===== src/rtl/alu_ctrl_pkg.sv =====
// Shared types and constants for the ALU control sequencer.
// Optional feature macro: ALU_CTRL_ILLEGAL_TRAP_EN (illegal opcodes trap to HALT).
package alu_ctrl_pkg;

   localparam int unsigned INSTR_W     = 16;
   localparam int unsigned MAJOR_MSB   = 15;
   localparam int unsigned MAJOR_LSB   = 12;
   localparam int unsigned ALUOP_MSB   = 11;
   localparam int unsigned ALUOP_LSB   = 8;
   localparam int unsigned IMM_MSB     = 7;
   localparam int unsigned IMM_LSB     = 0;
   localparam int unsigned REG_MSB     = 2;
   localparam int unsigned REG_LSB     = 0;
   localparam int unsigned FIELD_OP_W  = ALUOP_MSB - ALUOP_LSB + 1;
   localparam int unsigned FIELD_IMM_W = IMM_MSB - IMM_LSB + 1;
   localparam int unsigned FIELD_REG_W = REG_MSB - REG_LSB + 1;

   localparam logic [2:0] ST_IDLE   = 3'd0;
   localparam logic [2:0] ST_FETCH  = 3'd1;
   localparam logic [2:0] ST_DECODE = 3'd2;
   localparam logic [2:0] ST_EXEC   = 3'd3;
   localparam logic [2:0] ST_MEM    = 3'd4;
   localparam logic [2:0] ST_HALT   = 3'd5;

   typedef enum logic [3:0] {
      OP_NOP     = 4'h0,
      OP_ALU_REG = 4'h1,
      OP_ALU_IMM = 4'h2,
      OP_ALU_MEM = 4'h3,
      OP_STORE   = 4'h4,
      OP_JMP     = 4'h5,
      OP_JC      = 4'h6,
      OP_JZ      = 4'h7,
      OP_HALT    = 4'hF
   } major_op_e;

   typedef enum logic [1:0] {
      BR_NONE = 2'd0,
      BR_JMP  = 2'd1,
      BR_JC   = 2'd2,
      BR_JZ   = 2'd3
   } branch_e;

   typedef struct packed {
      logic                   acu_ce;       // instruction loads the accumulator
      logic                   direct_load;  // operand is the immediate field
      logic                   mem_rd;       // operand comes from data memory
      logic                   rf_ce;        // accumulator written to register file
      logic                   use_reg;      // register address field is meaningful
      branch_e                branch;
      logic                   halt;
      logic                   illegal;
      logic [FIELD_OP_W-1:0]  opcode;
      logic [FIELD_IMM_W-1:0] imm;
      logic [FIELD_REG_W-1:0] reg_addr;
   } ctrl_word_t;

endpackage


===== src/rtl/alu_ctrl_decode.sv =====
// Combinational instruction decoder: 16-bit instruction -> control word.
// Optional feature macro: ALU_CTRL_ILLEGAL_TRAP_EN flags unknown major ops as illegal.
module alu_ctrl_decode
   import alu_ctrl_pkg::*;
(
   input  logic [INSTR_W-1:0] i_instr,
   output ctrl_word_t         o_ctrl
);

   // Map the major opcode onto control-word fields
   always_comb begin
      o_ctrl          = '0;
      o_ctrl.branch   = BR_NONE;
      o_ctrl.opcode   = i_instr[ALUOP_MSB:ALUOP_LSB];
      o_ctrl.imm      = i_instr[IMM_MSB:IMM_LSB];
      o_ctrl.reg_addr = i_instr[REG_MSB:REG_LSB];
      case (i_instr[MAJOR_MSB:MAJOR_LSB])
         OP_NOP:     ;
         OP_ALU_REG: begin o_ctrl.acu_ce = 1'b1; o_ctrl.use_reg = 1'b1; end
         OP_ALU_IMM: begin o_ctrl.acu_ce = 1'b1; o_ctrl.direct_load = 1'b1; end
         OP_ALU_MEM: begin o_ctrl.acu_ce = 1'b1; o_ctrl.mem_rd = 1'b1; end
         OP_STORE:   begin o_ctrl.rf_ce = 1'b1; o_ctrl.use_reg = 1'b1; end
         OP_JMP:     o_ctrl.branch = BR_JMP;
         OP_JC:      o_ctrl.branch = BR_JC;
         OP_JZ:      o_ctrl.branch = BR_JZ;
         OP_HALT:    o_ctrl.halt = 1'b1;
         default: begin
`ifdef ALU_CTRL_ILLEGAL_TRAP_EN
            o_ctrl.illegal = 1'b1;
`endif
         end
      endcase
   end

endmodule


===== src/rtl/alu_ctrl_sequencer.sv =====
// Instruction sequencer: fetches from a synchronous ROM, decodes, and drives
// one-cycle ALU control strobes. All outputs are registered and aligned with
// the FSM state they belong to.
// Optional feature macro: ALU_CTRL_ILLEGAL_TRAP_EN (illegal op -> o_illegal, HALT).
module alu_ctrl_sequencer
   import alu_ctrl_pkg::*;
#(
   parameter int unsigned DATA_WIDTH = 8,
   parameter int unsigned PC_WIDTH   = 8,
   parameter int unsigned RF_ADDR_W  = 3,
   parameter int unsigned OPCODE_W   = 4
)(
   input  logic                  i_clk,
   input  logic                  i_rst,
   input  logic                  i_start,
   output logic [PC_WIDTH-1:0]   o_prog_addr,
   output logic                  o_prog_re,
   input  logic [INSTR_W-1:0]    i_prog_data,
   input  logic                  i_carry,
   input  logic [DATA_WIDTH-1:0] i_acumulator,
   output logic [OPCODE_W-1:0]   o_operation_code,
   output logic                  o_acumulator_ce,
   output logic                  o_register_file_ce,
   output logic [RF_ADDR_W-1:0]  o_register_file_mux_addr,
   output logic                  o_data_memory_read_enable,
   output logic [DATA_WIDTH-1:0] o_data_memory_addr,
   output logic [DATA_WIDTH-1:0] o_direct_data,
   output logic                  o_direct_load,
   output logic                  o_halted,
   output logic                  o_illegal
);

   logic [2:0]            state_q, state_d;
   logic [PC_WIDTH-1:0]   pc_q, pc_d;
   logic [INSTR_W-1:0]    instr_q, instr_d, instr_sel;
   logic                  illegal_q, illegal_d;
   logic                  prog_re_q, prog_re_d;
   logic [OPCODE_W-1:0]   opcode_q, opcode_d;
   logic                  acu_ce_q, acu_ce_d;
   logic                  rf_ce_q, rf_ce_d;
   logic [RF_ADDR_W-1:0]  rf_addr_q, rf_addr_d;
   logic                  dm_re_q, dm_re_d;
   logic [DATA_WIDTH-1:0] dm_addr_q, dm_addr_d;
   logic [DATA_WIDTH-1:0] direct_data_q, direct_data_d;
   logic                  direct_load_q, direct_load_d;
   logic                  halted_q, halted_d;
   ctrl_word_t            ctrl;
   logic                  taken_c;

   // Decode the ROM word directly in DECODE so EXEC outputs can be registered
   always_comb instr_sel = (state_q == ST_DECODE) ? i_prog_data : instr_q;

   alu_ctrl_decode u_decode (
      .i_instr (instr_sel),
      .o_ctrl  (ctrl)
   );

   // Branch condition evaluated against live ALU flags during EXEC
   always_comb begin
      taken_c = 1'b0;
      case (ctrl.branch)
         BR_JMP:  taken_c = 1'b1;
         BR_JC:   taken_c = i_carry;
         BR_JZ:   taken_c = (i_acumulator == '0);
         default: taken_c = 1'b0;
      endcase
   end

   // Next state, PC, instruction register and sticky illegal flag
   always_comb begin
      state_d   = state_q;
      pc_d      = pc_q;
      instr_d   = instr_q;
      illegal_d = illegal_q;
      case (state_q)
         ST_IDLE, ST_HALT: begin
            if (i_start) begin
               state_d   = ST_FETCH;
               pc_d      = '0;
               illegal_d = 1'b0;
            end
         end
         ST_FETCH:  state_d = ST_DECODE;
         ST_DECODE: begin
            instr_d = i_prog_data;
            state_d = ST_EXEC;
         end
         ST_EXEC: begin
            if (ctrl.illegal) begin
               illegal_d = 1'b1;
               state_d   = ST_HALT;
            end else if (ctrl.halt) begin
               state_d = ST_HALT;
            end else if (ctrl.mem_rd) begin
               state_d = ST_MEM;
            end else begin
               state_d = ST_FETCH;
               pc_d    = taken_c ? PC_WIDTH'(ctrl.imm) : pc_q + PC_WIDTH'(1);
            end
         end
         ST_MEM: begin
            state_d = ST_FETCH;
            pc_d    = pc_q + PC_WIDTH'(1);
         end
         default: state_d = ST_IDLE;
      endcase
   end

   // Output register inputs, keyed on the state being entered
   always_comb begin
      prog_re_d     = (state_d == ST_FETCH);
      halted_d      = (state_d == ST_HALT);
      opcode_d      = '0;
      acu_ce_d      = 1'b0;
      rf_ce_d       = 1'b0;
      rf_addr_d     = '0;
      dm_re_d       = 1'b0;
      dm_addr_d     = '0;
      direct_data_d = '0;
      direct_load_d = 1'b0;
      if (state_d == ST_EXEC) begin
         acu_ce_d      = ctrl.acu_ce & ~ctrl.mem_rd;
         opcode_d      = acu_ce_d ? OPCODE_W'(ctrl.opcode) : '0;
         direct_load_d = ctrl.direct_load;
         direct_data_d = ctrl.direct_load ? DATA_WIDTH'(ctrl.imm) : '0;
         rf_ce_d       = ctrl.rf_ce;
         rf_addr_d     = ctrl.use_reg ? RF_ADDR_W'(ctrl.reg_addr) : '0;
         dm_re_d       = ctrl.mem_rd;
         dm_addr_d     = ctrl.mem_rd ? DATA_WIDTH'(ctrl.imm) : '0;
      end else if (state_d == ST_MEM) begin
         acu_ce_d  = 1'b1;
         opcode_d  = OPCODE_W'(ctrl.opcode);
         dm_re_d   = 1'b1;
         dm_addr_d = DATA_WIDTH'(ctrl.imm);
      end
   end

   // State and output registers
   always_ff @(posedge i_clk or negedge i_rst) begin
      if (!i_rst) begin
         state_q       <= ST_IDLE;
         pc_q          <= '0;
         instr_q       <= '0;
         illegal_q     <= 1'b0;
         prog_re_q     <= 1'b0;
         opcode_q      <= '0;
         acu_ce_q      <= 1'b0;
         rf_ce_q       <= 1'b0;
         rf_addr_q     <= '0;
         dm_re_q       <= 1'b0;
         dm_addr_q     <= '0;
         direct_data_q <= '0;
         direct_load_q <= 1'b0;
         halted_q      <= 1'b0;
      end else begin
         state_q       <= state_d;
         pc_q          <= pc_d;
         instr_q       <= instr_d;
         illegal_q     <= illegal_d;
         prog_re_q     <= prog_re_d;
         opcode_q      <= opcode_d;
         acu_ce_q      <= acu_ce_d;
         rf_ce_q       <= rf_ce_d;
         rf_addr_q     <= rf_addr_d;
         dm_re_q       <= dm_re_d;
         dm_addr_q     <= dm_addr_d;
         direct_data_q <= direct_data_d;
         direct_load_q <= direct_load_d;
         halted_q      <= halted_d;
      end
   end

   assign o_prog_addr               = pc_q;
   assign o_prog_re                 = prog_re_q;
   assign o_operation_code          = opcode_q;
   assign o_acumulator_ce           = acu_ce_q;
   assign o_register_file_ce        = rf_ce_q;
   assign o_register_file_mux_addr  = rf_addr_q;
   assign o_data_memory_read_enable = dm_re_q;
   assign o_data_memory_addr        = dm_addr_q;
   assign o_direct_data             = direct_data_q;
   assign o_direct_load             = direct_load_q;
   assign o_halted                  = halted_q;
   assign o_illegal                 = illegal_q;

endmodule

===== config.mk =====
export PLATFORM = ihp-sg13g2
export DESIGN_NAME = alu_ctrl_sequencer
export DESIGN_NICKNAME = d
export VERILOG_FILES = /design/src/rtl/alu_ctrl_pkg.sv /design/src/rtl/alu_ctrl_decode.sv /design/src/rtl/alu_ctrl_sequencer.sv
export SDC_FILE = /design/constraint.sdc
export NUM_CORES = 1
export LEC_CHECK = 0
export BUFFER_PORTS_ARGS = -buffer_cell sg13g2_buf_1
export CELL_PAD_IN_SITES_DETAIL_PLACEMENT = 1
export CELL_PAD_IN_SITES_GLOBAL_PLACEMENT = 1
export CORE_UTILIZATION = 40
export DETAILED_ROUTE_END_ITERATION = 10
export PLACE_DENSITY = 0.79
export SYNTH_ARGS = -nofsm -noshare
export SYNTH_HDL_FRONTEND = slang
export SYNTH_SLANG_ARGS = --single-unit

===== constraint.sdc =====
create_clock -name i_clk -period 1.95 [get_ports i_clk]
set_clock_uncertainty 0.15 [all_clocks]
set_input_delay 0.39 -clock i_clk [delete_from_list [all_inputs] [get_ports i_clk]]
set_output_delay 0.39 -clock i_clk [all_outputs]
set_load 0.005 [all_outputs]

==> results of run 1 <==
-- registers in the layout (all words and copies together), names as in the netlist, 3 cells and up --
name / flops
instr_q: 16
state_q: 3
o_register_file_mux_addr: 3
o_data_memory_addr: 8
o_operation_code: 4
o_direct_data: 8
o_prog_addr: 8
-- per-layer routing --
layer | vias to the layer above | track usage (%) | routed length, µm
Metal3 | 10 | 8.59 | 3440
Metal4 | 0 | 0 | 25
Metal2 | 821 | 15.5 | 4620
Metal5 | - | 0 | 0
Metal1 | 989 | - | -
-- cell type report --
type	count	area, µm²
fill	742	5580
sequential	56	2740
clock buffer	9	131
inverter	12	65.3
multi-input combinational	145	1520
tie	1	7.26
timing repair buffer	85	635
-- worst max-delay path: cells and delay by family (launching register included) --
family / cells / cell delay, ns
AO/OA/AOI/OAI: 3 / 0.50
AND/OR/NAND/NOR: 3 / 0.58
flip-flops: 1 / 0.23
multiplexers: 1 / 0.19
-- stage by stage --
| step | setup slack, ns | cells |
|---|---|---|
| 2_1_floorplan | 0.486 | 224 |
| 4_1_cts | 0.139 | 305 |
| 3_5_place_dp | 0.137 | 296 |
| 6_report | 0.168 | 308 |
| 5_1_grt | 0.0702 | 308 |
| 3_3_place_gp | 0.240 | 296 |
-- placed cells by master, fill, tap and decap left out, drive strengths merged --
master   n
nand4    1
tielo    1
mux2    17
a21oi    6
a221oi   2
and2    14
a22oi   11
nor2    15
nor2b    3
or2      4
nor3     9
dfrbpq  56
xnor2    4
buf     94
inv     12
and4     3
nor4     4
nand3   15
o21ai   15
nand3b   1
nand2b   3
nand2   18
-- how the worst max path moves through the flow --
stage | startpoint | endpoint | slack (ns) | cells after the start
after global placement | i_prog_data[12] | o_prog_addr[5] | 0.24 | 9
final | state_q[2] | o_prog_addr[0] | 0.17 | 7
after global routing | state_q[1] | o_prog_addr[4] | 0.07 | 8
after detailed placement | i_prog_data[12] | o_prog_addr[3] | 0.14 | 9
after floorplan | state_q[1] | o_prog_addr[4] | 0.49 | 9
after CTS | state_q[1] | o_prog_addr[4] | 0.14 | 8
-- kinds of logic after synthesis --
logic type,Yosys count
xor gates and xnor gates,4
AOI/OAI and AO/OA,34
muxes,17
other,1
DFF,56
buffers and inverters,22
and+or+nand+nor,90
-- power by group --
group / switching, mW / internal [mW]
Combinational: 0.465 / 0.369
Clock: 0.221 / 0.170
Sequential: 0.111 / 1.95
==> flow_metrics.tcl, run 1 <==
set metrics [dict create \
    timing.setup.tns_ns 0 \
    tapCellCount 0 \
    timing.hold.worst_path_depth 2 \
    n_antenna_cell 0 \
    postSynthRegisterBits 56 \
    synth_largest_type_area_fraction_pct 61.8 \
    worst_setup_start_kind "flop" \
    dominant_cell_type_by_count_on_the_critical_path "a221oi_1" \
    synth_cell_type_count 29 \
    yosys.cell_count.top_type "dfrbpq_1" \
    cts_made_buffers 9 \
    area_growth_syn_to_layout_pct 14.8 \
    timing.final.max_slew_violations 0 \
    synthMuxAreaShare_pct 6.95 \
    holdCritStartpoint "i_prog_data[5]" \
    core-area_mm2 0.0107 \
    buffer_ports.inserted 64 \
    floorplan.initialDensity_pct 41.6 \
    route.detailed.drc 0 \
    postRouteWirelength_mm 8.09 \
    detail_route.iter0.violations 92 \
    max_cap_violations 0 \
    synth-compound-area-share_pct 7.75 \
    io_pins 66 \
    hold_path_class "in -> reg" \
    timing.final.crit_period_ns 1.78 \
    die_height_um 140 \
    wl_per_cell_um 26.3 \
    largest_net_degree_at_the_start_of_global_routing 9 \
    die_width_um 140 \
    min_period_over_period_pct 91.4 \
    post_cts.repair.setup_buffers 0 \
    hold_crit_endpoint "o_direct_data[5]" \
    worst-setup-path-type "reg -> reg" \
    first_global_vias 2009 \
    clkLatencyLatePin_ns 0.23 \
    total_leakage_power_nw 338 \
    synth-main-ff-cell "dfrbpq_1" \
    combined_area_of_all_synthesized_cells_mm2 0.00444 \
    pins_over_their_fanout_limit 0 \
    global_route_wire_length_before_repair_mm 12.7 \
    synth_seq_area_share_pct 61.8 \
    synthesis.instances 224 \
    finalInstanceArea_mm2 0.00510 \
    p_total_mw 3.28 \
    tritoncts "built" \
    finalHoldViolations 0 \
    dr_total_vias 1820 \
    synth_largest_area_cell "dfrbpq_1" \
    power.density_cell_area_mw_per_mm2 644 \
    timing.rr.end "o_prog_addr[0]" \
    std_cell_rows 27 \
    syn_area_per_cell_um2 19.8 \
    layout-drive-gt1-share_pct 5.52 \
    critPathMaxStageDelay_ns 0.27 \
    timing.slew.headroom_pct 84.4 \
    post-dp-hpwl_mm 6.55 \
    timing_worst_slew_pin_value_ns 0.392 \
    post_synth_and_or_nand_nor_area_fraction_pct 18.1 \
    post_drt_via_cell_ratio 5.91 \
    cts_root_buffer "buf_4" \
    finalSetupViolCount 0 \
    clk_pin_slew_worst_paths_ns 0.05 \
    worst-r2r-cell-count 7 \
    cts.sinks 56 \
    cts.path.max_buffers 2 \
    utilization_of_the_core_after_routing_pct 47.7 \
    grt_setup_unrepaired "no" \
    synthesis.yosys.warnings 1 \
    worst-r2r-setup-slack_ns 0.17 \
    cts.hold.buffers_added 0 \
    synth_xor_area_share_pct 1.31 \
    worstPathCellList "nand2b_2 > nor2_2 > mux2_1 > a221oi_1 > nor2b_2 > a221oi_1 > a21oi_1" \
    status "finished clean" \
    cts_resized 0 \
    num-nets-final 338 \
    antenna_found_initial 0 \
    critPathMaxFanout 8 \
    worstPathRequired_ns 1.90 \
    synth.net_count 252 \
    drt_first_pass_iters 4 \
    peak_supply_drop_uv 4950 \
    dieArea_mm2 0.0197 \
    worst_hold_slack_ns 0.176 \
    grt.overflow.total 0 \
    final_antenna_net_count 0 \
    synth.top_cells.by_area "dfrbpq_1 62%, mux2_1 6.9%, nand3_1 3.1%" \
    place_congestion 0.489 \
    crit-reg2reg-launch "state_q[2]" \
    combinational_family_with_the_most_area_after_synthesis "simple AND/OR/NAND/NOR gates" \
    critPathArrivalTime_ns 1.73 \
    grt_util_all_layers_pct 5.82 \
    cp-end-kind "flop" \
    placed_cell_area_mm2 0.00495 \
    max_clock_freq_ghz 0.561 \
    htree_num_levels 3 \
    cp_slowest_cell "nor2b_2" \
    synth_top_cells_by_count "56 x dfrbpq_1, 17 x mux2_1, 17 x nand2_1, 15 x nand3_1, 15 x o21ai_1" \
]
Note: power is estimated with default switching activity, not from simulation.
==> inputs of run 2 (changes only) <==
==> constraint.sdc (replaced) <==
create_clock -name i_clk -period 1.68 [get_ports i_clk]
set_clock_uncertainty 0.15 [all_clocks]
set_input_delay 0.336 -clock i_clk [delete_from_list [all_inputs] [get_ports i_clk]]
set_output_delay 0.336 -clock i_clk [all_outputs]
set_load 0.005 [all_outputs]
==> run 2 against run 1 <==
Effect of this change: routed wire length is 2.2% higher; maximum frequency is 12% higher; hold slack worse by 0.047 ns; non-clock buffer count is 11 higher; global-route usage is 0.23 points higher; first-iteration DRC count is 34% higher; clock-buffer cell count stayed put; clock power is 15% higher; utilization is 0.97 points higher; sequential power is 16% higher; worst setup slack worse by 0.077 ns; final area is 2.0% higher.
==> flow_metrics.tcl, run 2 (same netlist as run 1, synthesis figures left out) <==
set metrics [dict create \
    status "finished clean" \
    power.density_cell_area_mw_per_mm2 744 \
    tapCellCount 0 \
    cts_root_buffer "buf_4" \
    std_cell_rows 27 \
    place_congestion 0.489 \
    pins_over_their_fanout_limit 0 \
    buffer_ports.inserted 64 \
    dr_total_vias 1893 \
    cts_made_buffers 9 \
    hold_path_class "in -> reg" \
    dp_cells 307 \
    post_drt_via_cell_ratio 5.93 \
    clk_pin_slew_worst_paths_ns 0.05 \
    max_cap_violations 0 \
    worst-setup-path-type "reg -> reg" \
    detail_route.iter0.violations 123 \
    largest_register_ff_count 16 \
    power_frac_comb_pct 26.6 \
    grt_most_used_layer "Metal2" \
    dieArea_mm2 0.0197 \
    finalSetupViolCount 0 \
    timing.final.crit_period_ns 1.59 \
    timing.slew.headroom_pct 87.0 \
    core-area_mm2 0.0107 \
    htree_num_levels 3 \
    worst_setup_start_kind "flop" \
    cts.path.max_buffers 2 \
    share_seq_of_total_power_pct 61.8 \
    power.share.switching_pct 24.2 \
    timing.final.max_slew_violations 0 \
    multiInputGateArea_mm2 0.00152 \
    post-dp-hpwl_mm 6.64 \
    die_width_um 140 \
    filler_cell_count 714 \
    area_growth_syn_to_layout_pct 17.1 \
    num-nets-final 349 \
    n_antenna_cell 0 \
    final_antenna_net_count 0 \
    worstPathRequired_ns 1.64 \
    post-route-worst-setup-slack_ns 0.0910 \
    timing.hold.worst_path_depth 2 \
    cts.sinks 56 \
    first_global_vias 2095 \
    peak_supply_drop_uv 6460 \
    total_leakage_power_nw 338 \
    die_height_um 140 \
    wl_per_cell_um 25.9 \
    finalHoldViolations 0 \
    floorplan.initialDensity_pct 41.6 \
    tritoncts "built" \
    critPathArrivalTime_ns 1.54 \
    worst-r2r-cell-count 8 \
    route.detailed.drc 0 \
    global_route_wire_length_before_repair_mm 13.3 \
    power.clock.fraction_pct 11.7 \
    largest-register "instr_q" \
    internal-power_mw 2.94 \
    finalInstanceArea_mm2 0.00520 \
    groute.layer.metal2.usage_pct 15.2 \
    cp-end-kind "flop" \
    drt_first_pass_iters 4 \
    timing_worst_slew_pin_value_ns 0.327 \
    grt_util_all_layers_pct 6.05 \
    largest_net_degree_at_the_start_of_global_routing 9 \
    metal4_usage_pct 0 \
    finish.cell_count_without_fillers 319 \
    p_sw_uw 936 \
    metal3_track_demand_over_resource_in_global_routing_pct 9.62 \
    antenna_found_initial 0 \
    final-seq-area_mm2 0.00275 \
    grt.overflow.total 0 \
    max_clock_freq_ghz 0.629 \
    layout-drive-gt1-share_pct 7.52 \
    mostFrequentLayoutCell "buf_1" \
    io_pins 66 \
    critPathMaxFanout 8 \
    pre_cts_setup_slack_ns 0.0306 \
    clkLatencyLatePin_ns 0.23 \
    utilization_of_the_core_after_routing_pct 48.7 \
    postRouteWirelength_mm 8.26 \
    mostFrequentLayoutCells "89 x buf_1, 55 x dfrbpq_1, 17 x mux2_1, 17 x nand2_1" \
    min_period_over_period_pct 94.6 \
    placed_cell_area_mm2 0.00503 \
]
-- run 2: cell types whose count changed in the layout (fill, tap and decap cells not counted), sizes merged --
cell / change
buf: +11
-- run 2: what timing repair did --
item / CTS / global route
setup buffers: 0 / 3
endpoints found under the setup margin: 0 / 8
gates resized for setup: 0 / 4
hold buffers: 0 / 0
-- run 2: final cells by class --
type,count,share of cell area (%)
flip-flops and latches,56,52.8
multi-input cells,145,29.3
repair buffers,96,14.0
clock buffers,9,2.51
inverters,12,1.26
tie cells,1,0.140
-- run 2: path summary, 6_finish.rpt --
path	startpoint	endpoint	slack [ns]
setup / recovery	state_q[2]	o_prog_addr[0]	0.09
hold / removal	i_prog_data[6]	o_direct_data[6]	0.13
setup reg to reg	state_q[2]	o_prog_addr[0]	0.09
hold reg to reg	state_q[2]	state_q[1]	0.14
max in group asynchronous	i_rst	o_operation_code[1]	0.73
min in group asynchronous	i_rst	o_data_memory_addr[6]	0.25
-- run 2: stage by stage --
| step | hold WS (ns) | setup TNS (ns) | power (mW) |
|---|---|---|---|
| floorplan | 0.137 | 0 | 3.11 |
| global placement | 0.158 | 0 | 3.38 |
| detailed placement | 0.159 | 0 | 3.42 |
| CTS | 0.114 | 0 | 3.88 |
| global route | 0.106 | -0.00625 | 4.09 |
| finish | 0.130 | 0 | 3.87 |
-- run 2: per-layer routing --
metal | wire (µm) | share of wire, %
Metal5 | 0 | 0
Metal4 | 32 | 0.39
Metal3 | 3630 | 44
Metal2 | 4600 | 56
-- run 2: critical path, cell delays in order (launching register included) --
cell and delay, ns:
dfrbpq_2 0.21, nand2b_2 0.13, nor2_2 0.09, buf_2 0.11
mux2_1 0.17, a221oi_1 0.13, nor2b_2 0.25, a221oi_1 0.13
a21oi_1 0.08
-- run 2: power by group through the flow --
stage	Clock, mW	Sequential (mW)	Combinational [mW]
after global routing	0.513	2.42	1.16
after CTS	0.470	2.39	1.01
after detailed placement	0	2.42	1.00
final	0.451	2.39	1.03
after floorplan	0	2.38	0.727
after global placement	0	2.41	0.974
==> inputs of run 3 (changes only) <==
--- a/config.mk
+++ b/config.mk
@@ -5,7 +5,7 @@
 export SDC_FILE = /design/constraint.sdc
 export NUM_CORES = 1
 export LEC_CHECK = 0
-export BUFFER_PORTS_ARGS = -buffer_cell sg13g2_buf_1
+export BUFFER_PORTS_ARGS = -buffer_cell sg13g2_buf_2
 export CELL_PAD_IN_SITES_DETAIL_PLACEMENT = 1
 export CELL_PAD_IN_SITES_GLOBAL_PLACEMENT = 1
 export CORE_UTILIZATION = 40
==> run 3 against run 2 <==
Effect of this change: non-clock buffer count grew 8; routed wire length grew 5.9%; critical endpoint is now o_prog_addr[2]; sequential power is essentially flat; hold slack lost 0.012 ns; global-route usage grew 0.30 points; worst setup slack lost 0.0047 ns; utilization grew 1.6 points; critical path type unchanged; clock power grew 1%.
==> flow_metrics.tcl, run 3 (same netlist as run 1, synthesis figures left out) <==
set metrics [dict create \
    critPathMaxStageDelay_ns 0.24 \
    worst_setup_start_kind "flop" \
    utilization_of_the_core_after_routing_pct 50.3 \
    total_leakage_power_nw 329 \
    power_frac_comb_pct 27.7 \
    metal4_usage_pct 0 \
    timing.final.max_slew_violations 0 \
    mostFrequentLayoutCell "buf_2" \
    hold_path_class "in -> reg" \
    io_pins 66 \
    worstPathRequired_ns 1.64 \
    tapCellCount 0 \
    max_cap_violations 0 \
    hold_crit_endpoint "o_direct_data[5]" \
    critical-path-top-delay-family "simple AND/OR/NAND/NOR gates" \
    post-dp-hpwl_mm 7.00 \
    die_height_um 140 \
    dominant_cell_type_by_count_on_the_critical_path "nand3_1" \
    metal3_track_demand_over_resource_in_global_routing_pct 9.44 \
    finalSetupViolCount 0 \
    floorplan.initialDensity_pct 41.6 \
    post_drt_via_cell_ratio 5.94 \
    cts_made_buffers 9 \
    worst-r2r-setup-slack_ns 0.09 \
    grt.overflow.total 0 \
    largest-register "instr_q" \
    holdCritStartpoint "i_prog_data[5]" \
    pre_cts_setup_slack_ns -0.00859 \
    critPathArrivalTime_ns 1.55 \
    antenna_found_initial 0 \
    dieArea_mm2 0.0197 \
    largest_register_ff_count 16 \
    dr_wl_metal3_mm 3.78 \
    cp.buffers_inverters 2 \
    peak_supply_drop_uv 5040 \
    detail_route.iter0.violations 142 \
    status "finished clean" \
    first_global_vias 2127 \
    place_congestion 0.474 \
    worst-r2r-cell-count 9 \
    htree_num_levels 3 \
    mostFrequentLayoutCells "70 x buf_2, 55 x dfrbpq_1, 32 x buf_1" \
    crit-reg2reg-launch "state_q[2]" \
    critPathMaxFanout 6 \
    largest_net_degree_at_the_start_of_global_routing 9 \
    buffer_ports.inserted 64 \
    route.detailed.drc 0 \
    timing.hold.worst_path_depth 2 \
    timing.rr.end "o_prog_addr[2]" \
    layout-drive-gt1-share_pct 26.9 \
    timing.slew.headroom_pct 87.2 \
    cp-end-kind "flop" \
    groute.layer.metal2.usage_pct 16.9 \
    post-route-worst-setup-slack_ns 0.0862 \
    n_antenna_cell 0 \
    wl_per_cell_um 26.8 \
    cts.sinks 56 \
    grt_most_used_layer "Metal2" \
    finalHoldViolations 0 \
    internal-power_mw 2.97 \
    dr_total_vias 1943 \
    final_antenna_net_count 0 \
    drt_first_pass_iters 4 \
    global_route_wire_length_before_repair_mm 13.9 \
    max_clock_freq_ghz 0.627 \
    cts.hold.buffers_added 0 \
    p_sw_uw 951 \
    wirelength_metal2_mm 4.91 \
    cts_root_buffer "buf_4" \
    power.share.switching_pct 24.2 \
    core-area_mm2 0.0107 \
    share_seq_of_total_power_pct 60.7 \
    metal4_length_um 58 \
    min_period_over_period_pct 94.9 \
    filler_cell_count 720 \
    worst-setup-path-type "reg -> reg" \
    clkLatencyLatePin_ns 0.23 \
    grt_util_all_layers_pct 6.35 \
    power.density_cell_area_mw_per_mm2 731 \
    power.clock.fraction_pct 11.6 \
    die_width_um 140 \
    num-nets-final 357 \
    postRouteWirelength_mm 8.75 \
    timing_worst_slew_pin_value_ns 0.321 \
    timing.final.crit_period_ns 1.59 \
    cp_slowest_cell "a221oi_1" \
    cts.path.max_buffers 2 \
    tritoncts "built" \
    std_cell_rows 27 \
    worstPathCellList "nand2b_2 > nor2_2 > mux2_1 > a221oi_1 > o21ai_1 > buf_2 > buf_1 > nand3_1 > nand3_1" \
    clk_pin_slew_worst_paths_ns 0.05 \
    area_growth_syn_to_layout_pct 20.9 \
    pins_over_their_fanout_limit 0 \
]
[run 3: per-stage QoR]
step | area [µm²] | cells | power (mW) | TNS [ns] | hold slack [ns]
2_1_floorplan | 4440 | 224 | 3.11 | 0 | 0.137
3_3_place_gp | 5190 | 314 | 3.41 | 0 | 0.157
3_5_place_dp | 5190 | 314 | 3.46 | -0.0306 | 0.165
4_1_cts | 5320 | 323 | 3.91 | 0 | 0.104
5_1_grt | 5370 | 327 | 4.14 | -0.0267 | 0.0852
6_report | 5370 | 327 | 3.92 | 0 | 0.118
[run 3: worst max path at each step]
stage,start,end,slack [ns],depth (start not counted)
6_report,state_q[2],o_prog_addr[2],0.09,9
3_3_place_gp,i_prog_data[12],o_prog_addr[4],0.05,9
4_1_cts,state_q[1],o_prog_addr[4],0.02,9
5_1_grt,state_q[2],o_prog_addr[5],-0.02,9
3_5_place_dp,i_prog_data[12],o_prog_addr[4],-0.009,9
2_1_floorplan,state_q[1],o_prog_addr[4],0.22,9
[run 3: final cells by class]
type	count	area [µm²]	area share [%]
Sequential cell	56	2750	51.1
Multi-Input combinational cell	145	1520	28.2
Timing Repair Buffer	104	905	16.9
Clock buffer	9	131	2.43
Inverter	12	65.3	1.22
Tie cell	1	7.26	0.135
[run 3: repair_timing]
| item | 4_1_cts | 5_1_grt |
|---|---|---|
| setup buffers | 0 | 4 |
| resized for setup | 0 | 3 |
| setup endpoints to repair | 0 | 8 |
[run 3: worst register-to-register path, delay by kind of cell, from the launching register on]
kind / cells / stage delay, ns
AOI/OAI and AO/OA: 2 / 0.36
buffers and inverters: 2 / 0.21
DFF: 1 / 0.20
muxes: 1 / 0.18
and+or+nand+nor: 4 / 0.38
[run 3: metal layers]
layer | share of wire, % | vias up
Metal1 | - | 1024
Metal4 | 0.66 | 0
Metal5 | 0 | -
Metal3 | 43 | 10
Metal2 | 56 | 909
[run 3: power groups by stage]
stage	Sequential (mW)	Combinational [mW]	Clock (mW)
floorplan	2.38	0.727	0
global placement	2.39	1.01	0
detailed placement	2.41	1.05	0
CTS	2.38	1.06	0.476
global route	2.41	1.22	0.518
finish	2.38	1.09	0.456
